Note: the PDK is modified. The flow below ran on IHP SG13G2 with a modified .lib file, in which the cells' delays, pin capacitances and power were randomly rescaled. The results are therefore not those of the original IHP SG13G2. The other PDK files (.lef, .gds, wire RC) are unchanged.

$ cat src/rtl/mem_access_unit_if.sv
// mem_access_unit_if: request/response handshake and data-RAM port of the load/store unit.
// Latency: none, this is wiring only.
// Backpressure: carried by the req_valid/req_ready and resp_valid/resp_ready pairs.
interface mem_access_unit_if #(
    parameter int ADDR_W = 12
);
    logic              req_valid;
    logic              req_ready;
    logic              req_we;
    logic [1:0]        req_size;
    logic              req_unsigned;
    logic [ADDR_W-1:0] req_addr;
    logic [31:0]       req_wdata;
    logic              resp_valid;
    logic              resp_ready;
    logic [31:0]       resp_rdata;
    logic              resp_err;
    logic              mem_we;
    logic [ADDR_W-3:0] mem_addr;
    logic [31:0]       mem_din;
    logic [31:0]       mem_dout;

    // The load/store unit: consumes requests, produces responses, drives the RAM.
    modport slave (
        input  req_valid, req_we, req_size, req_unsigned, req_addr, req_wdata,
        input  resp_ready, mem_dout,
        output req_ready, resp_valid, resp_rdata, resp_err,
        output mem_we, mem_addr, mem_din
    );

    // The pipeline plus RAM side facing the unit.
    modport master (
        output req_valid, req_we, req_size, req_unsigned, req_addr, req_wdata,
        output resp_ready, mem_dout,
        input  req_ready, resp_valid, resp_rdata, resp_err,
        input  mem_we, mem_addr, mem_din
    );
endinterface

$ cat src/rtl/mem_access_unit.sv
// mem_access_unit: load/store initiator for a word-addressed RAM (lane select, load extension, sub-word RMW).
// Latency accept->resp_valid: load 3, word store 2, sub-word store 4, error 1; all outputs registered.
// Backpressure: one request in flight, req_ready only in IDLE; response held until resp_ready.
// MAU_MISALIGN_TRAP_EN: when defined, misaligned half/word accesses error out; otherwise alignment bits are dropped.
module mem_access_unit #(
    parameter int ADDR_W = 12
) (
    input  logic             i_clk,
    input  logic             i_rst_n,
    mem_access_unit_if.slave bus
);
    typedef enum logic [2:0] {IDLE, RD, CAP, WR, RESP} state_t;

    state_t            r_state, w_state_nxt;

    // Request fields latched at accept time.
    logic              r_we, w_we_nxt;
    logic [1:0]        r_size, w_size_nxt;
    logic              r_unsigned, w_unsigned_nxt;
    logic [1:0]        r_off, w_off_nxt;
    logic [15:0]       r_wdata, w_wdata_nxt;

    // Registered outputs.
    logic              r_req_ready, w_req_ready_nxt;
    logic              r_resp_valid, w_resp_valid_nxt;
    logic [31:0]       r_resp_rdata, w_resp_rdata_nxt;
    logic              r_resp_err, w_resp_err_nxt;
    logic              r_mem_we, w_mem_we_nxt;
    logic [ADDR_W-3:0] r_mem_addr, w_mem_addr_nxt;
    logic [31:0]       r_mem_din, w_mem_din_nxt;

    // Request decode.
    logic              w_err;
    logic [1:0]        w_off_in;

`ifdef MAU_MISALIGN_TRAP_EN
    logic              w_misaligned;
    assign w_misaligned = ((bus.req_size == 2'b01) && bus.req_addr[0]) ||
                          ((bus.req_size == 2'b10) && (bus.req_addr[1:0] != 2'b00));
    assign w_err        = (bus.req_size == 2'b11) || w_misaligned;
    assign w_off_in     = bus.req_addr[1:0];
`else
    // Alignment bits below the access size are ignored rather than trapped.
    assign w_err        = (bus.req_size == 2'b11);
    assign w_off_in     = (bus.req_size == 2'b10) ? 2'b00 :
                          (bus.req_size == 2'b01) ? {bus.req_addr[1], 1'b0} :
                                                    bus.req_addr[1:0];
`endif

    // Lane datapath, only meaningful while mem_dout is valid (CAP).
    logic [4:0]        w_shift;
    logic [31:0]       w_lane;
    logic [31:0]       w_load;
    logic [31:0]       w_mask;
    logic [31:0]       w_ins;
    logic [31:0]       w_merge;

    assign w_shift = {r_off, 3'b000};
    assign w_lane  = bus.mem_dout >> w_shift;
    assign w_merge = (bus.mem_dout & ~w_mask) | (w_ins & w_mask);

    // Extend the selected byte/half of the read word into a load result.
    always_comb begin
        w_load = bus.mem_dout;
        case (r_size)
            2'b00:   w_load = r_unsigned ? {24'd0, w_lane[7:0]}
                                         : {{24{w_lane[7]}}, w_lane[7:0]};
            2'b01:   w_load = r_unsigned ? {16'd0, w_lane[15:0]}
                                         : {{16{w_lane[15]}}, w_lane[15:0]};
            default: w_load = bus.mem_dout;
        endcase
    end

    // Lane mask and positioned store data for the read-modify-write merge.
    always_comb begin
        w_mask = 32'h0000_FFFF << w_shift;
        w_ins  = {16'd0, r_wdata} << w_shift;
        if (r_size == 2'b00) begin
            w_mask = 32'h0000_00FF << w_shift;
            w_ins  = {24'd0, r_wdata[7:0]} << w_shift;
        end
    end

    // Next state and next values of every registered output.
    always_comb begin
        w_state_nxt      = r_state;
        w_we_nxt         = r_we;
        w_size_nxt       = r_size;
        w_unsigned_nxt   = r_unsigned;
        w_off_nxt        = r_off;
        w_wdata_nxt      = r_wdata;
        w_resp_rdata_nxt = r_resp_rdata;
        w_resp_err_nxt   = r_resp_err;
        w_mem_addr_nxt   = r_mem_addr;
        w_mem_din_nxt    = r_mem_din;
        case (r_state)
            IDLE: begin
                if (bus.req_valid) begin
                    w_we_nxt         = bus.req_we;
                    w_size_nxt       = bus.req_size;
                    w_unsigned_nxt   = bus.req_unsigned;
                    w_off_nxt        = w_off_in;
                    w_wdata_nxt      = bus.req_wdata[15:0];
                    w_resp_rdata_nxt = 32'd0;
                    w_resp_err_nxt   = w_err;
                    if (w_err) begin
                        w_state_nxt = RESP;
                    end else begin
                        w_mem_addr_nxt = bus.req_addr[ADDR_W-1:2];
                        if (bus.req_we && (bus.req_size == 2'b10)) begin
                            w_mem_din_nxt = bus.req_wdata;
                            w_state_nxt   = WR;
                        end else begin
                            w_state_nxt = RD;
                        end
                    end
                end
            end
            RD:   w_state_nxt = CAP;
            CAP: begin
                if (r_we) begin
                    w_mem_din_nxt = w_merge;
                    w_state_nxt   = WR;
                end else begin
                    w_resp_rdata_nxt = w_load;
                    w_state_nxt      = RESP;
                end
            end
            WR:   w_state_nxt = RESP;
            RESP: begin
                if (bus.resp_ready) begin
                    w_state_nxt = IDLE;
                end
            end
            default: w_state_nxt = IDLE;
        endcase
        // Handshake and write-enable outputs follow the state being entered.
        w_req_ready_nxt  = (w_state_nxt == IDLE);
        w_resp_valid_nxt = (w_state_nxt == RESP);
        w_mem_we_nxt     = (w_state_nxt == WR);
    end

    // State, latched request and output registers; reset aborts any access in flight.
    always_ff @(posedge i_clk or negedge i_rst_n) begin
        if (!i_rst_n) begin
            r_state      <= IDLE;
            r_we         <= 1'b0;
            r_size       <= 2'b00;
            r_unsigned   <= 1'b0;
            r_off        <= 2'b00;
            r_wdata      <= 16'd0;
            r_req_ready  <= 1'b1;
            r_resp_valid <= 1'b0;
            r_resp_rdata <= 32'd0;
            r_resp_err   <= 1'b0;
            r_mem_we     <= 1'b0;
            r_mem_addr   <= '0;
            r_mem_din    <= 32'd0;
        end else begin
            r_state      <= w_state_nxt;
            r_we         <= w_we_nxt;
            r_size       <= w_size_nxt;
            r_unsigned   <= w_unsigned_nxt;
            r_off        <= w_off_nxt;
            r_wdata      <= w_wdata_nxt;
            r_req_ready  <= w_req_ready_nxt;
            r_resp_valid <= w_resp_valid_nxt;
            r_resp_rdata <= w_resp_rdata_nxt;
            r_resp_err   <= w_resp_err_nxt;
            r_mem_we     <= w_mem_we_nxt;
            r_mem_addr   <= w_mem_addr_nxt;
            r_mem_din    <= w_mem_din_nxt;
        end
    end

    assign bus.req_ready  = r_req_ready;
    assign bus.resp_valid = r_resp_valid;
    assign bus.resp_rdata = r_resp_rdata;
    assign bus.resp_err   = r_resp_err;
    assign bus.mem_we     = r_mem_we;
    assign bus.mem_addr   = r_mem_addr;
    assign bus.mem_din    = r_mem_din;
endmodule

$ cat src/flat_wrapper.sv
// flat-port wrapper written by rule: the top's interface ports become plain ports
module mem_access_unit_flat 
#(
    parameter int ADDR_W = 12
)
  (i_clk, i_rst_n, bus_req_valid, bus_req_we, bus_req_size, bus_req_unsigned, bus_req_addr, bus_req_wdata, bus_resp_ready, bus_mem_dout, bus_req_ready, bus_resp_valid, bus_resp_rdata, bus_resp_err, bus_mem_we, bus_mem_addr, bus_mem_din);
  mem_access_unit_if #(.ADDR_W(ADDR_W)) bus_i ();
  input  logic i_clk;
  input  logic i_rst_n;
  input wire logic [$bits(bus_i.req_valid)-1:0] bus_req_valid;
  input wire logic [$bits(bus_i.req_we)-1:0] bus_req_we;
  input wire logic [$bits(bus_i.req_size)-1:0] bus_req_size;
  input wire logic [$bits(bus_i.req_unsigned)-1:0] bus_req_unsigned;
  input wire logic [$bits(bus_i.req_addr)-1:0] bus_req_addr;
  input wire logic [$bits(bus_i.req_wdata)-1:0] bus_req_wdata;
  input wire logic [$bits(bus_i.resp_ready)-1:0] bus_resp_ready;
  input wire logic [$bits(bus_i.mem_dout)-1:0] bus_mem_dout;
  output wire logic [$bits(bus_i.req_ready)-1:0] bus_req_ready;
  output wire logic [$bits(bus_i.resp_valid)-1:0] bus_resp_valid;
  output wire logic [$bits(bus_i.resp_rdata)-1:0] bus_resp_rdata;
  output wire logic [$bits(bus_i.resp_err)-1:0] bus_resp_err;
  output wire logic [$bits(bus_i.mem_we)-1:0] bus_mem_we;
  output wire logic [$bits(bus_i.mem_addr)-1:0] bus_mem_addr;
  output wire logic [$bits(bus_i.mem_din)-1:0] bus_mem_din;
  assign bus_i.req_valid = bus_req_valid;
  assign bus_i.req_we = bus_req_we;
  assign bus_i.req_size = bus_req_size;
  assign bus_i.req_unsigned = bus_req_unsigned;
  assign bus_i.req_addr = bus_req_addr;
  assign bus_i.req_wdata = bus_req_wdata;
  assign bus_i.resp_ready = bus_resp_ready;
  assign bus_i.mem_dout = bus_mem_dout;
  assign bus_req_ready = bus_i.req_ready;
  assign bus_resp_valid = bus_i.resp_valid;
  assign bus_resp_rdata = bus_i.resp_rdata;
  assign bus_resp_err = bus_i.resp_err;
  assign bus_mem_we = bus_i.mem_we;
  assign bus_mem_addr = bus_i.mem_addr;
  assign bus_mem_din = bus_i.mem_din;
  mem_access_unit #(.ADDR_W(ADDR_W)) u_core (.i_clk(i_clk), .i_rst_n(i_rst_n), .bus(bus_i));
endmodule
$ cat config.mk
export PLATFORM = ihp-sg13g2
export DESIGN_NAME = mem_access_unit_flat
export DESIGN_NICKNAME = d
export VERILOG_FILES = /design/src/rtl/mem_access_unit_if.sv /design/src/rtl/mem_access_unit.sv /design/src/flat_wrapper.sv
export SDC_FILE = /design/constraint.sdc
export NUM_CORES = 1
export LEC_CHECK = 0
export BUFFER_PORTS_ARGS = -buffer_cell sg13g2_buf_2
export CORE_ASPECT_RATIO = 2
export CORE_MARGIN = 20
export CORE_UTILIZATION = 30
export DETAILED_ROUTE_END_ITERATION = 10
export HOLD_SLACK_MARGIN = 0.1
export LIB_FILES = /design/modified/sg13g2_stdcell_typ_1p20V_25C.lib
export REMOVE_ABC_BUFFERS = 1
export SYNTH_ARGS = -nofsm -noshare
export SYNTH_HDL_FRONTEND = slang
export SYNTH_SLANG_ARGS = --single-unit
$ cat constraint.sdc
create_clock -name i_clk -period 2 [get_ports i_clk]
set_clock_uncertainty 0.2 [all_clocks]
set_input_delay 0.1 -clock i_clk [delete_from_list [all_inputs] [get_ports i_clk]]
set_output_delay 0.1 -clock i_clk [all_outputs]
set_load 0.005 [all_outputs]
$ cat ihp-sg13g2_excerpts/config.mk
# From ihp-sg13g2/config.mk (excerpt)
# The design's config.mk overrides what is set with ?=.
export DONT_USE_CELLS += \
sg13g2_lgcp_1 \
sg13g2_sighold \
sg13g2_slgcp_1 \
sg13g2_dfrbp_2
export MIN_ROUTING_LAYER    ?= Metal2
export MAX_ROUTING_LAYER    ?= Metal5
$ cat ihp-sg13g2_excerpts/tech.lef
# From ihp-sg13g2/lef/sg13g2_tech.lef (excerpt)
LAYER Metal2
  TYPE ROUTING ;
  DIRECTION VERTICAL ;
  PITCH 0.48 ;
  WIDTH 0.20 ;
END Metal2
LAYER Metal3
  TYPE ROUTING ;
  DIRECTION HORIZONTAL ;
  PITCH 0.42 ;
  WIDTH 0.20 ;
END Metal3
LAYER Metal4
  TYPE ROUTING ;
  DIRECTION VERTICAL ;
  PITCH 0.48 ;
  WIDTH 0.20 ;
END Metal4
LAYER Metal5
  TYPE ROUTING ;
  DIRECTION HORIZONTAL ;
  PITCH 0.42 ;
  WIDTH 0.20 ;
END Metal5
# From ihp-sg13g2/lef/sg13g2_stdcell.lef (excerpt)
SITE CoreSite
  CLASS CORE ;
  SIZE 0.48 BY 3.78 ;
END CoreSite
$ cat ihp-sg13g2_excerpts/setRC.tcl
# From ihp-sg13g2/setRC.tcl (excerpt)
# Resistance in kohm and capacitance in pF, per um of wire. Final timing uses extracted values instead.
set_layer_rc -layer Metal2 -resistance 2.53519E-03 -capacitance 1.69121E-04
set_layer_rc -layer Metal3 -resistance 1.54329E-03 -capacitance 1.82832E-04
set_layer_rc -layer Metal4 -resistance 6.31424E-04 -capacitance 1.66454E-04
set_layer_rc -layer Metal5 -resistance 6.84051E-04 -capacitance 8.57431E-05
set_wire_rc -signal -resistance 2.07259E-03 -capacitance 1.73072E-04
set_wire_rc -clock -resistance 2.48603E-03 -capacitance 1.44812E-04
$ cat ihp-sg13g2_excerpts/modified/cells.lib
/* modified .lib (not the original values) */
/* An excerpt, not the whole library; the values are the modified ones that the flow read. Cells:
   for some kinds of gate, the type with the most instances after synthesis (run 1). Some cells of
   the worst setup path after synthesis (run 1) are included. Some of that path's arcs have their
   delay table, with only the index points near the path's slews and loads. Of an arc's conditions,
   only those that set its delay on the path are kept. Further tables are examples, with their first
   few index points only. Everything else is left out. */
/* /design/modified/sg13g2_stdcell_typ_1p20V_25C.lib (modified) */
library (sg13g2_stdcell_typ_1p20V_25C) {
  delay_model : table_lookup;
  capacitive_load_unit (1,pf);
  leakage_power_unit : "1pW";
  time_unit : "1ns";
  voltage_unit : "1V";
  nom_voltage : 1.2;
  power_lut_template (POWER_7x7ds1) {
    variable_1 : input_transition_time;
    variable_2 : total_output_net_capacitance;
  }
  lu_table_template (TIMING_DELAY_7x7ds1) {
    variable_1 : input_net_transition;
    variable_2 : total_output_net_capacitance;
  }
  power_lut_template (passive_POWER_7x1ds1) {
    variable_1 : input_transition_time;
  }
  cell (sg13g2_a21oi_2) {
    area : 14.5152;
    pin (Y) {
      direction : "output";
      function : "!((A1*A2)+B1)";
      timing () {
        related_pin : "B1";
        timing_sense : negative_unate;
        timing_type : combinational;
        when : "(A1 * !A2)";
        cell_rise (TIMING_DELAY_7x7ds1) {
          index_1 ("0.0186, 0.0966");
          index_2 ("0.001, 0.0468, 0.078");
          values ( \
            "0.0787904, 0.347308, 0.524755", \
            "0.129466, 0.416371, 0.594274" \
          );
        }
      }
    }
    pin (A1) {
      direction : "input";
      capacitance : 0.00453417;
    }
    pin (A2) {
      direction : "input";
      capacitance : 0.00474262;
    }
    pin (B1) {
      direction : "input";
      capacitance : 0.00439929;
    }
  }
  cell (sg13g2_a22oi_1) {
    area : 10.8486;
    cell_leakage_power : 366.604;
    pin (Y) {
      direction : "output";
      function : "!((A1*A2)+(B1*B2))";
      timing () {
        related_pin : "B2";
        timing_sense : negative_unate;
        timing_type : combinational;
        when : "(A1 * !A2)";
        cell_fall (TIMING_DELAY_7x7ds1) {
          index_1 ("0.0186, 0.0966");
          index_2 ("0.001, 0.0234, 0.039");
          values ( \
            "0.0678213, 0.251876, 0.377373", \
            "0.117307, 0.334021, 0.460874" \
          );
        }
      }
    }
    pin (A1) {
      direction : "input";
      capacitance : 0.00242082;
    }
    pin (A2) {
      direction : "input";
      capacitance : 0.00241464;
    }
    pin (B1) {
      direction : "input";
      capacitance : 0.00236954;
    }
    pin (B2) {
      direction : "input";
      capacitance : 0.002352;
    }
  }
  cell (sg13g2_and2_1) {
    area : 9.072;
    cell_leakage_power : 312.375;
    pin (X) {
      direction : "output";
      function : "(A*B)";
      timing () {
        related_pin : "B";
        timing_sense : positive_unate;
        timing_type : combinational;
        cell_rise (TIMING_DELAY_7x7ds1) {
          index_1 ("0.0186, 0.0966");
          index_2 ("0.001, 0.0234");
          values ( \
            "0.093541, 0.184413", \
            "0.134352, 0.226266" \
          );
        }
      }
    }
    pin (A) {
      direction : "input";
      capacitance : 0.00211032;
    }
    pin (B) {
      direction : "input";
      capacitance : 0.00210498;
    }
  }
  cell (sg13g2_buf_2) {
    area : 9.072;
    cell_leakage_power : 259.609;
    pin (X) {
      direction : "output";
      function : "A";
    }
    pin (A) {
      direction : "input";
      capacitance : 0.00199064;
    }
  }
  cell (sg13g2_buf_4) {
    area : 14.5152;
    pin (X) {
      direction : "output";
      function : "A";
      timing () {
        related_pin : "A";
        timing_sense : positive_unate;
        timing_type : combinational;
        cell_fall (TIMING_DELAY_7x7ds1) {
          index_1 ("0.0186, 0.0966, 0.174");
          index_2 ("0.001, 0.0936");
          values ( \
            "0.0936669, 0.189969", \
            "0.149768, 0.247583", \
            "0.186787, 0.287731" \
          );
        }
      }
    }
    pin (A) {
      direction : "input";
      capacitance : 0.00281363;
    }
  }
  cell (sg13g2_buf_8) {
    area : 23.5872;
    pin (X) {
      direction : "output";
      function : "A";
      timing () {
        related_pin : "A";
        timing_sense : positive_unate;
        timing_type : combinational;
        cell_fall (TIMING_DELAY_7x7ds1) {
          index_1 ("0.0186, 0.0966");
          index_2 ("0.001, 0.1872");
          values ( \
            "0.0945612, 0.192876", \
            "0.150297, 0.250426" \
          );
        }
      }
    }
    pin (A) {
      direction : "input";
      capacitance : 0.00650999;
    }
  }
  cell (sg13g2_dfrbpq_1) {
    area : 48.9888;
    cell_leakage_power : 929.139;
    pin (Q) {
      direction : "output";
      function : "IQ";
      timing () {
        related_pin : "CLK";
        timing_sense : non_unate;
        timing_type : rising_edge;
        cell_fall (TIMING_DELAY_7x7ds1) {
          index_1 ("0.0186, 0.0966");
          index_2 ("0.001, 0.0234");
          values ( \
            "0.217542, 0.294856", \
            "0.270571, 0.348063" \
          );
        }
      }
    }
    pin (CLK) {
      direction : "input";
      capacitance : 0.00229883;
      internal_power () {
        rise_power (passive_POWER_7x1ds1) {
          index_1 ("0.0186, 0.0966, 0.174");
          values ( \
            "0.00994212, 0.00959445, 0.00961821" \
          );
        }
      }
    }
    pin (D) {
      direction : "input";
      capacitance : 0.00117828;
    }
    pin (RESET_B) {
      direction : "input";
      capacitance : 0.00422193;
    }
    ff (IQ,IQN) {
      clear : "RESET_B'";
      clocked_on : "CLK";
      next_state : "D";
    }
  }
  cell (sg13g2_inv_1) {
    area : 5.4432;
    cell_leakage_power : 121.596;
    pin (Y) {
      direction : "output";
      function : "!(A)";
      timing () {
        related_pin : "A";
        timing_sense : negative_unate;
        timing_type : combinational;
        cell_rise (TIMING_DELAY_7x7ds1) {
          index_1 ("0.0186, 0.0966, 0.174");
          index_2 ("0.001, 0.0234, 0.039");
          values ( \
            "0.0220042, 0.0908397, 0.137107", \
            "0.0426217, 0.136296, 0.184406", \
            "0.0529215, 0.172302, 0.226024" \
          );
        }
      }
    }
    pin (A) {
      direction : "input";
      capacitance : 0.00272408;
    }
  }
  cell (sg13g2_mux2_1) {
    area : 18.144;
    cell_leakage_power : 305.46;
    pin (X) {
      direction : "output";
      function : "(!S*A0)+(S*A1)";
      timing () {
        related_pin : "A0";
        timing_sense : positive_unate;
        timing_type : combinational;
        cell_rise (TIMING_DELAY_7x7ds1) {
          index_1 ("0.0186, 0.0966, 0.174");
          index_2 ("0.001, 0.0234");
          values ( \
            "0.111978, 0.212073", \
            "0.162314, 0.262881", \
            "0.196567, 0.2984" \
          );
        }
      }
      internal_power () {
        related_pin : "S";
        rise_power (POWER_7x7ds1) {
          index_1 ("0.0186, 0.0966");
          index_2 ("0.001, 0.0234");
          values ( \
            "0.0119813, 0.0124837", \
            "0.0118608, 0.0123377" \
          );
        }
      }
    }
    pin (A0) {
      direction : "input";
      capacitance : 0.00233566;
    }
    pin (A1) {
      direction : "input";
      capacitance : 0.00242307;
    }
    pin (S) {
      direction : "input";
      capacitance : 0.00424226;
    }
  }
  cell (sg13g2_nand2_1) {
    area : 7.2576;
    cell_leakage_power : 216.926;
    pin (Y) {
      direction : "output";
      function : "!(A*B)";
      timing () {
        related_pin : "A";
        timing_sense : negative_unate;
        timing_type : combinational;
        cell_rise (TIMING_DELAY_7x7ds1) {
          index_1 ("0.0186, 0.0966, 0.174");
          index_2 ("0.001, 0.0234, 0.039");
          values ( \
            "0.0297606, 0.113787, 0.170426", \
            "0.0572543, 0.169662, 0.228321", \
            "0.0709749, 0.213933, 0.279599" \
          );
        }
      }
      internal_power () {
        related_pin : "B";
        rise_power (POWER_7x7ds1) {
          index_1 ("0.0186, 0.0966, 0.174");
          index_2 ("0.001, 0.0234");
          values ( \
            "0.00232096, 0.00249651", \
            "0.00213945, 0.00233454", \
            "0.00227787, 0.00226116" \
          );
        }
      }
    }
    pin (A) {
      direction : "input";
      capacitance : 0.00210673;
    }
    pin (B) {
      direction : "input";
      capacitance : 0.00217403;
    }
  }
  cell (sg13g2_nor2b_1) {
    area : 9.072;
    cell_leakage_power : 226.649;
    pin (Y) {
      direction : "output";
      function : "!(A+!B_N)";
    }
    pin (A) {
      direction : "input";
      capacitance : 0.00239725;
    }
    pin (B_N) {
      direction : "input";
      capacitance : 0.00185806;
    }
  }
  cell (sg13g2_nor3_2) {
    area : 16.3296;
    pin (Y) {
      direction : "output";
      function : "!(A+B+C)";
      timing () {
        related_pin : "C";
        timing_sense : negative_unate;
        timing_type : combinational;
        cell_rise (TIMING_DELAY_7x7ds1) {
          index_1 ("0.0186, 0.0966");
          index_2 ("0.001, 0.0468, 0.078");
          values ( \
            "0.0476868, 0.261132, 0.402482", \
            "0.0716132, 0.291324, 0.433413" \
          );
        }
      }
    }
    pin (A) {
      direction : "input";
      capacitance : 0.00472295;
    }
    pin (B) {
      direction : "input";
      capacitance : 0.00471648;
    }
    pin (C) {
      direction : "input";
      capacitance : 0.00456892;
    }
  }
  cell (sg13g2_o21ai_1) {
    area : 9.072;
    cell_leakage_power : 315.334;
    pin (Y) {
      direction : "output";
      function : "!((A1+A2)*B1)";
      timing () {
        related_pin : "A1";
        timing_sense : negative_unate;
        timing_type : combinational;
        cell_rise (TIMING_DELAY_7x7ds1) {
          index_1 ("0.0186, 0.0966, 0.174");
          index_2 ("0.001, 0.0234, 0.039");
          values ( \
            "0.0782046, 0.261644, 0.387251", \
            "0.111558, 0.299557, 0.425496", \
            "0.133244, 0.332005, 0.458405" \
          );
        }
      }
    }
    pin (A1) {
      direction : "input";
      capacitance : 0.00286582;
    }
    pin (A2) {
      direction : "input";
      capacitance : 0.00283951;
    }
    pin (B1) {
      direction : "input";
      capacitance : 0.00272819;
    }
  }
  cell (sg13g2_or3_1) {
    area : 12.7008;
    cell_leakage_power : 275.546;
    pin (X) {
      direction : "output";
      function : "(A+B+C)";
      timing () {
        related_pin : "A";
        timing_sense : positive_unate;
        timing_type : combinational;
        cell_rise (TIMING_DELAY_7x7ds1) {
          index_1 ("0.0186, 0.0966");
          index_2 ("0.001, 0.0234, 0.039");
          values ( \
            "0.0806955, 0.165246, 0.219884", \
            "0.131802, 0.216846, 0.271434" \
          );
        }
      }
    }
    pin (A) {
      direction : "input";
      capacitance : 0.00267206;
    }
    pin (B) {
      direction : "input";
      capacitance : 0.00260346;
    }
    pin (C) {
      direction : "input";
      capacitance : 0.00247517;
    }
  }
  cell (sg13g2_xnor2_1) {
    area : 14.5152;
    cell_leakage_power : 397.325;
    pin (Y) {
      direction : "output";
      function : "!(A^B)";
      timing () {
        related_pin : "A";
        timing_sense : non_unate;
        timing_type : combinational;
        cell_rise (TIMING_DELAY_7x7ds1) {
          index_1 ("0.0186, 0.0966");
          index_2 ("0.001, 0.0234");
          values ( \
            "0.0995449, 0.341139", \
            "0.149946, 0.400007" \
          );
        }
      }
    }
    pin (A) {
      direction : "input";
      capacitance : 0.0053407;
    }
    pin (B) {
      direction : "input";
      capacitance : 0.00483389;
    }
  }
}
Results with the modified .lib:
# The excerpt's cells in the synthesized netlist (run 1)
# synth_cells_by_type
cell_type	n	total_area_um2
dfrbpq_1	102	4996.9
nand2_1	87	631.4
o21ai_1	65	589.7
mux2_1	54	979.8
a22oi_1	50	542.4
inv_1	32	174.2
buf_2	24	217.7
nor2b_1	21	190.5
a21oi_2	15	217.7
buf_4	12	174.2
buf_8	8	188.7
and2_1	4	36.3
nor3_2	2	32.7
xnor2_1	1	14.5
or3_1	1	12.7
other types (12)	111	1097.7
all cells	589	10097.1

# Cell delays on the worst setup path before layout (run 1)
# No wires, ideal clock.
# synth_launch
path_kind	register -> register
launch_clk_at_ns	0.0000
# synth_path_arcs
cell_type	pins	edge_in_out	input_transition_ns	fanout	output_load_pF	cell_delay_ns	t_out_ns
dfrbpq_1	CLK -> Q	rise -> fall	0.0000	1	0.0064	0.2235	0.2235
buf_8	A -> X	fall -> fall	0.0423	6	0.0146	0.1187	0.3422
nor3_2	C -> Y	fall -> rise	0.0329	3	0.0069	0.0796	0.4218
and2_1	B -> X	rise -> rise	0.0882	1	0.0066	0.1530	0.5748
buf_8	A -> X	rise -> rise	0.0551	6	0.0169	0.1197	0.6945
a22oi_1	B2 -> Y	rise -> fall	0.0356	1	0.0027	0.0930	0.7875
buf_4	A -> X	fall -> fall	0.0979	4	0.0182	0.1685	0.9561
buf_8	A -> X	fall -> fall	0.0471	10	0.0474	0.1396	1.0956
a21oi_2	B1 -> Y	fall -> rise	0.0509	1	0.0024	0.1082	1.2039
a22oi_1	B2 -> Y	rise -> fall	0.0904	1	0.0012	0.1152	1.3190
# synth_capture
arrival_time_ns	1.3190
required_ns	1.5956
setup_slack_ns	0.2765

Results with the modified .lib:
==> key figures, run 1 <==
Clock network
  • CTS tree: done
  • Root Driver: buf_8
  • Num CTS Buffers: 17
  • Max H-tree Level: 4
  • Worst-skew pair later-pin latency: 0.42 ns
  • Num Clock Sinks: 102
  • CTS Buffer Depth: 2
  • Clk pin slew, worst setup/hold paths: 0.05 ns

Critical path
  • Minimum setup slack among reg-to-reg paths: 0.06 ns
  • Critical Path Fanout Max: 6
  • Startpoint Class: flop
  • Crit Path Class: flop to flop
  • Worst endpoint required time: 2.02 ns
  • Arrival @ worst endpoint: 1.95 ns
  • CP Capture Type: flop

Detailed routing
  • Metal2 wire length: 15.0 mm
  • Metal3 Wirelength: 13.0 mm
  • Metal4 WL: 1.36 mm
  • Drc violations: 0
  • Drt via density: 6.04
  • DRT iter0 DRCs: 380
  • TritonRoute pass-1 iters: 4
  • ANT nets after route: 0
  • Wirelength per Cell: 31.0 um
  • Via Count: 5740
  • Final WL: 29.4 mm

STA
  • Slew @ Worst Pin: 0.398 ns
  • Final Cycle Share: 96.8%
  • Fin crit period: 1.94 ns
  • RSZ-0062 raised after global routing: true
  • Count of final hold-check violations: 0
  • Sum of negative setup slack: 0 ns
  • Count of final setup violators: 0
  • Worst slew margin: 84.1%
  • Max-fanout violation count: 1
  • Final Slew Violations: 0
  • Peak Freq: 516 MHz

Die
  • Total die area: 50800 um2
  • Core ar.: 32700 um2
  • Die Y: 299 um
  • Die Width: 170 um
  • Initial Util: 30.9%
  • FP Rows: 67
  • # Taps: 0
  • I/O pins: 162

GRT
  • GRT Metal2 Usage: 20.4%
  • Metal4 usage: 0.00894%
  • Metal3 Use GR: 11.7%
  • Congestion Overflow GR: 0
  • Gr usage total: 7.78%
  • Antenna violations before repair: 0
  • Global-route wire length before repair: 42.9 mm
  • Vias in the first global route: 5854
  • GRT busiest layer: Metal2
  • Largest net degree at the start of global routing: 17

Layout
  • ANT cells: 0
  • Nets: 1026
  • Final cell count without fillers: 950
  • Share of layout cells above drive strength 1: 28.7%
  • Area growth from synthesis to layout: 44.2%

Placement
  • Port Buffers: 161
  • Detailed Place HPWL: 23.4 mm
  • GPL Wtd Cong: 0.536
  • Placed cells: 823

Yosys
  • Mapped Cells: 589
  • Yosys warns: 1
  • Ys flop type: dfrbpq_1
  • Mapped cell area: 10100 um2
  • Synthesized area per cell: 17.1 um2
  • Register area share after synthesis: 49.5%
  • #FFs+latches synth: 102
  • Distinct cell type count after synthesis: 27

Status
  • Status: finished with violations
  • Violated checks: max-fanout violations

Run
  • Maxcap violations: 0

Power and ir drop
  • Leak: 2.15 uW
  • Maximum VDD drop: 10100 uV
  • Pwr dens: 636 nW/um2

Hold path
  • Worst Hold Class: flop to flop
[worst max-delay path, stage by stage (launching register included)]
cell and delay, ns:
dfrbpq_2 0.29, nor2b_2 0.14, nand2b_1 0.14, buf_8 0.18, buf_1 0.12, a221oi_1 0.26
a22oi_1 0.23, o21ai_1 0.17
[placed cells by master, fill, tap and decap left out, types with 13 or more instances in the layout]
master	instances
buf_8	14
buf_1	85
a21oi_2	18
nor2b_1	18
inv_1	42
dlygate4sd3_1	85
a221oi_1	17
buf_2	196
nor2_1	13
o21ai_1	65
nand2_1	84
mux2_1	53
buf_16	17
dfrbpq_1	99
a21oi_1	31
a22oi_1	50
[where the power goes]
| group | total (uW) | internal (uW) | switching [uW] |
|---|---|---|---|
| logic | 3600 | 2020 | 1590 |
| clock network | 1760 | 1220 | 539 |
| registers | 3890 | 3580 | 317 |
[synthesized netlist by cell type (12+ instances only)]
library cell / instances / share of area, %
mux2_1: 54 / 9.7
nor2b_1: 21 / 1.9
inv_1: 32 / 1.7
buf_4: 12 / 1.7
nor2_1: 14 / 1.0
o21ai_1: 65 / 5.8
buf_2: 24 / 2.2
a21oi_2: 15 / 2.2
a22oi_1: 50 / 5.4
a21oi_1: 34 / 3.1
a221oi_1: 17 / 2.4
nand2_1: 87 / 6.3
dfrbpq_1: 102 / 49
[cells by family after synthesis]
| group | after synthesis | share of synthesized area [%] |
|---|---|---|
| xor+xnor | 1 | 0.144 |
| buf+inv | 87 | 8.30 |
| simple gates | 156 | 12.5 |
| mux | 54 | 9.70 |
| flops | 102 | 49.5 |
| compound gates | 189 | 19.9 |
[routing by layer]
| metal | part of all wire (%) | up-vias |
|---|---|---|
| Metal2 | 51 | 2705 |
| Metal5 | 0 | - |
| Metal4 | 4.6 | 0 |
| Metal3 | 44 | 169 |
| Metal1 | - | 2866 |
[stage by stage]
stage          hold slack (ns)  util [%]  setup slack [ns]  total power [uW]  area [um2]
6_report                 0.197      44.5            0.0634              9260       14600
5_1_grt                  0.212      44.5           -0.0233              9800       14600
4_1_cts                  0.204      43.2           0.00476              9030       14100
3_5_place_dp             0.140      36.4           -0.0959              7110       11900
3_3_place_gp             0.140      36.4           -0.0836              7070       11900
2_1_floorplan           0.0240         -             -2.45              5670        9450
[worst paths after layout]
check,start,end,depth (start not counted)
worst max register to register,u_core.r_state[1],u_core.bus.mem_din[15],7
worst min register to register,u_core.bus.mem_din[21],u_core.bus.mem_din[21],2
min in group asynchronous,i_rst_n,u_core.bus.mem_din[21],2
max in group asynchronous,i_rst_n,u_core.bus.resp_rdata[4],4
worst max-delay path,u_core.r_state[1],u_core.bus.mem_din[15],7
worst min-delay path,u_core.bus.mem_din[21],u_core.bus.mem_din[21],2
[repair_timing]
| action | CTS | global route |
|---|---|---|
| endpoints found under the setup margin | 52 | 72 |
| pin swaps | 0 | 11 |
| gates resized for setup | 15 | 54 |
| hold buffers | 85 | 0 |
| setup buffers | 0 | 16 |
| gates cloned | 0 | 0 |
| endpoints found under the hold margin | 109 | 0 |
[cell type report]
cell class | instances | area (um2)
clock inverters | 10 | 54.4
multi-input cells | 400 | 4320
clock buffers | 17 | 749
fillers | 2019 | 18100
repair buffers | 388 | 4250
flip-flops and latches | 102 | 5000
inverters | 33 | 185
[registers in the layout (all words and copies together) (netlist names), 2 cells and up]
| name | count |
|---|---|
| u_core.bus.mem_addr | 10 |
| u_core.r_state | 2 |
| u_core.bus.resp_rdata | 32 |
| u_core.r_off | 2 |
| u_core.r_wdata | 16 |
| u_core.r_size | 2 |
| u_core.bus.mem_din | 32 |
Power figures use the tool's default switching activity.
==> run 2: changes to the inputs <==
Settings changed: CTS_BUF_LIST set to sg13g2_buf_16.
Results with the modified .lib:
==> run 2 against run 1 <==
- the run still ends with max-fanout violations unresolved
- via count down 0.56%
- register-to-register slack better by 0.03 ns
- clock power about the same
- sequential share of layout area fell by 0.081 points
- total power is 0.25% higher
- critical path type unchanged
- critical endpoint unchanged
- largest power group unchanged
==> key figures, run 2 (synthesis gave the netlist of run 1 again) <==
Die
  • Core ar.: 32700 um2 (unchanged)
  • Die Width: 170 um (unchanged)
  • Total die area: 50800 um2 (unchanged)
  • Die Y: 299 um (unchanged)
  • # Taps: 0 (unchanged)
  • FP Rows: 67 (unchanged)
  • Initial Util: 30.9% (unchanged)
  • I/O pins: 162 (unchanged)

STA
  • Fin crit period: 1.91 ns (was 1.94 ns)
  • Max-fanout violation count: 1 (unchanged)
  • Final Slew Violations: 0 (unchanged)
  • RSZ-0062 raised after global routing: true (unchanged)
  • Count of final setup violators: 0 (unchanged)
  • Worst slew margin: 84.3% (was 84.1%)
  • Slew @ Worst Pin: 0.393 ns (was 0.398 ns)
  • Final Cycle Share: 95.3% (was 96.8%)
  • Count of final hold-check violations: 0 (unchanged)
  • Peak Freq: 525 MHz (was 516 MHz)

Layout
  • ANT cells: 0 (unchanged)
  • Nets: 1024 (was 1026)
  • Most frequent cells in the layout: 197 x buf_2, 99 x dfrbpq_1, 86 x dlygate4sd3_1 (was 196 x buf_2, 99 x dfrbpq_1, 85 x dlygate4sd3_1, 85 x buf_1, 84 x nand2_1)
  • Fillcell total: 2010 (was 2019)
  • Area growth from synthesis to layout: 44.5% (was 44.2%)
  • Share of layout cells above drive strength 1: 29.0% (was 28.7%)
  • Final cell count without fillers: 948 (was 950)
  • Layout Utilization: 44.6% (was 44.5%)
  • Storage element area: 5000 um2 (unchanged)
  • Most common cell after layout, fill and taps aside: buf_2 (unchanged)
  • Multi-input gate area: 4320 um2 (unchanged)

Power and ir drop
  • Maximum VDD drop: 11000 uV (was 10100 uV)
  • Sw frac: 26.2% (was 26.4%)
  • Net Sw Power: 2430 uW (was 2440 uW)
  • Clk network pwr share: 19.1% (was 19.0%)
  • Pwr dens: 636 nW/um2 (about the same)
  • Final Power: 9280 uW (was 9260 uW)
  • Sequential power share: 42.0% (was 42.1%)
  • Internal power: 6840 uW (was 6810 uW)
  • Leak: 2.15 uW (about the same)
  • Comb power frac: 38.9% (about the same)

Critical path
  • Crit path launch: u_core.r_state[1] (unchanged)
  • Crit Path Class: flop to flop (unchanged)
  • CP top delay family: compound AO/OA/AOI/OAI gates (unchanged)
  • Critical Path Fanout Max: 7 (was 6)
  • Crit Reg-Reg Startpoint: u_core.r_state[1] (unchanged)
  • Worst endpoint required time: 1.91 ns (was 2.02 ns)
  • Arrival @ worst endpoint: 1.81 ns (was 1.95 ns)
  • Worst path bufs/invs: 2 (unchanged)
  • Startpoint Class: flop (unchanged)
  • Crit path cell chain: nor2b_2 -> nand2b_2 -> buf_8 -> buf_1 -> a221oi_1 -> a22oi_1 -> o21ai_1 (was nor2b_2 -> nand2b_1 -> buf_8 -> buf_1 -> a221oi_1 -> a22oi_1 -> o21ai_1)
  • R2R cell count: 7 (unchanged)
  • CP Capture Type: flop (unchanged)
  • Crit path depth: 7 (unchanged)
  • Slowest stage delay, CP: 0.28 ns (was 0.29 ns)
  • Slowest CP cell: dfrbpq_2 (unchanged)

GRT
  • Antenna violations before repair: 0 (unchanged)
  • Congestion Overflow GR: 0 (unchanged)
  • Largest net degree at the start of global routing: 17 (unchanged)
  • Global-route wire length before repair: 42.8 mm (was 42.9 mm)
  • Vias in the first global route: 5869 (was 5854)
  • Gr usage total: 7.75% (was 7.78%)

Detailed routing
  • Drc violations: 0 (unchanged)
  • Wirelength per Cell: 30.9 um (was 31.0 um)
  • Final WL: 29.3 mm (was 29.4 mm)
  • Via Count: 5708 (was 5740)
  • Drt via density: 6.02 (was 6.04)
  • ANT nets after route: 0 (unchanged)
  • TritonRoute pass-1 iters: 5 (was 4)
  • DRT iter0 DRCs: 321 (was 380)

Placement
  • Placed cells: 823 (unchanged)
  • Port Buffers: 161 (unchanged)
  • GPL Wtd Cong: 0.536 (unchanged)
  • Detailed Place HPWL: 23.4 mm (unchanged)

Status
  • Status: finished with violations (unchanged)
  • Violated checks: max-fanout violations (unchanged)

Clock network
  • Max H-tree Level: 4 (unchanged)
  • Clk pin slew, worst setup/hold paths: 0.04 ns (was 0.05 ns)
  • CTS tree: done (unchanged)
  • Root Driver: buf_16 (was buf_8)
  • CTS Buffer Depth: 2 (unchanged)
  • Num CTS Buffers: 17 (unchanged)
  • Worst-skew pair later-pin latency: 0.31 ns (was 0.42 ns)
  • Num Clock Sinks: 102 (unchanged)

Hold path
  • Hold_sp: bus_req_valid (was u_core.bus.mem_din[21])
  • Hold depth: 4 (was 2)
  • Worst Hold Class: input pin to flop (was flop to flop)

Run
  • Maxcap violations: 0 (unchanged)
[run 2: cell types whose count changed in the layout (fill, tap and decap cells not counted), sizes merged]
cell         delta
dlygate4sd3     +1
buf             -3
[run 2: through the flow]
step | area [um2] | setup TNS, ns | hold WS (ns) | setup slack, ns
after floorplan | 9450 | -91.88 | 0.0240 | -2.45
after global placement | 11900 | -0.725 | 0.140 | -0.0836
after detailed placement | 11900 | -1.18 | 0.140 | -0.0959
after CTS | 14200 | 0 | 0.193 | 0.00201
after global routing | 14600 | -0.0384 | 0.143 | -0.0113
final | 14600 | 0 | 0.163 | 0.0938
[run 2: area by class of cell]
| class | count | share of cell area, % |
|---|---|---|
| Clock buffer | 17 | 5.28 |
| Clock inverter | 10 | 0.373 |
| Inverter | 33 | 1.27 |
| Multi-Input combinational cell | 400 | 29.6 |
| Sequential cell | 102 | 34.3 |
| Timing Repair Buffer | 386 | 29.2 |
[run 2: metal layers]
layer / vias up / global-route usage, % / wire length, um
Metal4: 0 / 0.00894 / 1290
Metal2: 2676 / 20.2 / 15000
Metal3: 167 / 11.7 / 13000
Metal1: 2865 / - / -
Metal5: - / 0 / 0
[run 2: worst paths after layout]
check | to | slack (ns)
worst min register to register | u_core.bus.mem_din[21] | 0.19
worst max register to register | u_core.bus.mem_din[15] | 0.09
max in group asynchronous | u_core.bus.resp_rdata[4] | 0.29
worst min-delay path | u_core.bus.resp_valid | 0.16
min in group asynchronous | u_core.bus.mem_din[21] | 0.54
worst max-delay path | u_core.bus.mem_din[15] | 0.09
[run 2: what timing repair did]
item	4_1_cts	5_1_grt
setup buffers	0	12
endpoints found under the setup margin	51	73
hold endpoints to repair	100	0
hold buffers	86	0
pin swaps	0	11
resized for setup	16	56
[run 2: power by group through the flow]
stage | Combinational (uW) | Sequential (uW) | Clock, uW
floorplan | 1720 | 3960 | 0
global placement | 3170 | 3900 | 0
detailed placement | 3180 | 3920 | 0
CTS | 3360 | 3900 | 1810
global route | 3970 | 3970 | 1880
finish | 3610 | 3900 | 1770
[run 2: worst min-delay path, stage by stage]
cell,delay [ns]
buf_2,0.11
nand2_2,0.11
buf_2,0.21
o21ai_1,0.10
==> run 3: changes to the inputs <==
Settings changed: PLACE_DENSITY set to 0.56.
Results with the modified .lib:
==> run 3 against run 2 <==
- the run still ends with max-fanout violations unresolved
- non-clock buffer count decreased by 5
- setup slack got worse by 0.040 ns
- maximum frequency decreased by 2.0%
- sequential share of layout area increased by 0.60 points
- largest power group unchanged
- highest routed layer unchanged
==> key figures, run 3 (synthesis gave the netlist of run 1 again) <==
STA
  • Peak Freq: 514 MHz (was 525 MHz)
  • Post-route setup slack: 0.0540 ns (was 0.0938 ns)
  • Slew @ Worst Pin: 0.414 ns (was 0.393 ns)
  • Final Slew Violations: 0 (unchanged)
  • Max-fanout violation count: 1 (unchanged)
  • Final Cycle Share: 97.3% (was 95.3%)
  • Fin crit period: 1.95 ns (was 1.91 ns)
  • Count of final hold-check violations: 0 (unchanged)
  • Count of final setup violators: 0 (unchanged)
  • RSZ-0062 raised after global routing: true (unchanged)
  • Worst slew margin: 83.5% (was 84.3%)

Clock network
  • CTS tree: done (unchanged)
  • Num CTS Buffers: 17 (unchanged)
  • Num Clock Sinks: 102 (unchanged)
  • Root Driver: buf_16 (unchanged)
  • Worst-skew pair later-pin latency: 0.32 ns (was 0.31 ns)
  • CTS Buffer Depth: 2 (unchanged)
  • Max H-tree Level: 4 (unchanged)
  • Clk pin slew, worst setup/hold paths: 0.04 ns (about the same)

Die
  • Core ar.: 32700 um2 (unchanged)
  • FP Rows: 67 (unchanged)
  • Initial Util: 30.9% (unchanged)
  • Die Y: 299 um (unchanged)
  • # Taps: 0 (unchanged)
  • I/O pins: 162 (unchanged)
  • Total die area: 50800 um2 (unchanged)
  • Die Width: 170 um (unchanged)

Power and ir drop
  • Comb power frac: 37.6% (was 38.9%)
  • Maximum VDD drop: 13100 uV (was 11000 uV)
  • Internal power: 6700 uW (was 6840 uW)
  • Sequential power share: 42.6% (was 42.0%)
  • Clk network pwr share: 19.8% (was 19.1%)
  • Net Sw Power: 2430 uW (about the same)
  • Leak: 2.17 uW (was 2.15 uW)
  • Sw frac: 26.6% (was 26.2%)
  • Pwr dens: 637 nW/um2 (was 636 nW/um2)

Detailed routing
  • Via Count: 5646 (was 5708)
  • DRT iter0 DRCs: 363 (was 321)
  • Drc violations: 0 (unchanged)
  • Final WL: 30.3 mm (was 29.3 mm)
  • Wirelength per Cell: 32.1 um (was 30.9 um)
  • ANT nets after route: 0 (unchanged)
  • TritonRoute pass-1 iters: 4 (was 5)
  • Drt via density: 5.99 (was 6.02)

Critical path
  • Worst endpoint required time: 1.95 ns (was 1.91 ns)
  • RR Endpoint: u_core.bus.mem_din[21] (was u_core.bus.mem_din[15])
  • Worst setup path end: u_core.bus.mem_din[21] (was u_core.bus.mem_din[15])
  • Crit Reg-Reg Startpoint: u_core.r_state[1] (unchanged)
  • Minimum setup slack among reg-to-reg paths: 0.05 ns (was 0.09 ns)
  • Crit Path Class: flop to flop (unchanged)
  • Critical Path Fanout Max: 6 (was 7)
  • Startpoint Class: flop (unchanged)
  • CP Capture Type: flop (unchanged)
  • Arrival @ worst endpoint: 1.90 ns (was 1.81 ns)
  • Crit path launch: u_core.r_state[1] (unchanged)
  • R2R cell count: 7 (unchanged)

Layout
  • Final cell count without fillers: 943 (was 948)
  • Storage element area: 5000 um2 (unchanged)
  • ANT cells: 0 (unchanged)
  • Fillcell total: 2014 (was 2010)
  • Share of layout cells above drive strength 1: 27.5% (was 29.0%)
  • Most frequent cells in the layout: 192 x buf_2, 99 x dfrbpq_1, 89 x buf_1 (was 197 x buf_2, 99 x dfrbpq_1, 86 x dlygate4sd3_1)
  • Area growth from synthesis to layout: 42.1% (was 44.5%)
  • Most common cell after layout, fill and taps aside: buf_2 (unchanged)
  • Nets: 1019 (was 1024)
  • Multi-input gate area: 4310 um2 (was 4320 um2)

Placement
  • GPL Wtd Cong: 0.569 (was 0.536)
  • Place WS: -0.0814 ns (was -0.0959 ns)
  • Detailed Place HPWL: 24.1 mm (was 23.4 mm)
  • Port Buffers: 161 (unchanged)
  • Placed cells: 825 (was 823)

Status
  • Violated checks: max-fanout violations (unchanged)
  • Status: finished with violations (unchanged)

GRT
  • Global-route wire length before repair: 43.7 mm (was 42.8 mm)
  • Congestion Overflow GR: 0 (unchanged)
  • GRT Metal2 Usage: 21.4% (was 20.2%)
  • Antenna violations before repair: 0 (unchanged)
  • Largest net degree at the start of global routing: 17 (unchanged)
  • Vias in the first global route: 5760 (was 5869)
  • GRT busiest layer: Metal2 (unchanged)
  • Gr usage total: 8.00% (was 7.75%)
  • Metal3 Use GR: 11.6% (was 11.7%)
  • Metal4 usage: 0.0983% (was 0.00894%)

Hold path
  • Worst Hold Class: input pin to asynchronous set/reset pin (was input pin to flop)

Run
  • Maxcap violations: 0 (unchanged)
-- run 3: worst max-delay path, stage by stage (launching register included) --
cell	delay (ns)
dfrbpq_2	0.28
nor2b_2	0.13
nand2b_1	0.13
buf_8	0.17
a21o_1	0.21
a221oi_1	0.31
buf_2	0.28
o21ai_1	0.07
-- run 3: power by group through the flow --
stage / Combinational [uW] / Clock, uW / Sequential [uW]
2_1_floorplan: 1720 / 0 / 3960
3_3_place_gp: 3180 / 0 / 3900
3_5_place_dp: 3200 / 0 / 3900
4_1_cts: 3340 / 1840 / 3890
5_1_grt: 3780 / 1910 / 3960
6_report: 3440 / 1810 / 3890
-- run 3: per-stage QoR --
stage / cell area, um2 / hold slack, ns / power [uW] / setup TNS (ns) / utilization, %
floorplan: 9450 / 0.0240 / 5670 / -91.88 / -
global placement: 11900 / 0.157 / 7080 / -0.00843 / 36.4
detailed placement: 11900 / 0.146 / 7100 / -0.429 / 36.4
CTS: 14100 / 0.120 / 9060 / -0.00232 / 43.3
global route: 14300 / 0.130 / 9650 / -0.0377 / 43.9
finish: 14300 / 0.123 / 9130 / 0 / 43.9
-- run 3: area by class of cell --
class | count | area share, %
multi-input combinational | 400 | 30.0
timing repair buffer | 381 | 28.1
sequential | 102 | 34.9
clock inverter | 10 | 0.379
clock buffer | 17 | 5.37
inverter | 33 | 1.29
-- run 3: layer usage --
| layer | vias up | wire (um) |
|---|---|---|
| Metal2 | 2651 | 16100 |
| Metal4 | 0 | 1180 |
| Metal1 | 2853 | - |
| Metal5 | - | 0 |
| Metal3 | 142 | 13000 |
-- run 3: repair_timing --
item,CTS,global route
resized for setup,7,42
endpoints found under the hold margin,97,0
hold buffers,84,0
cloned,0,0
setup buffers,4,3
pin swaps,2,7
endpoints found under the setup margin,16,79
-- run 3: worst min-delay path by stage --
stage / start / end / slack [ns] / cells past startpoint
floorplan: bus_req_wdata[7] / u_core.r_wdata[7] / 0.02 / 2
global placement: bus_req_wdata[7] / u_core.r_wdata[7] / 0.16 / 3
detailed placement: bus_req_wdata[7] / u_core.r_wdata[7] / 0.15 / 3
CTS: i_rst_n / u_core.bus.resp_rdata[29] / 0.12 / 2
global route: i_rst_n / u_core.bus.resp_rdata[9] / 0.13 / 2
finish: i_rst_n / u_core.bus.resp_rdata[13] / 0.12 / 2
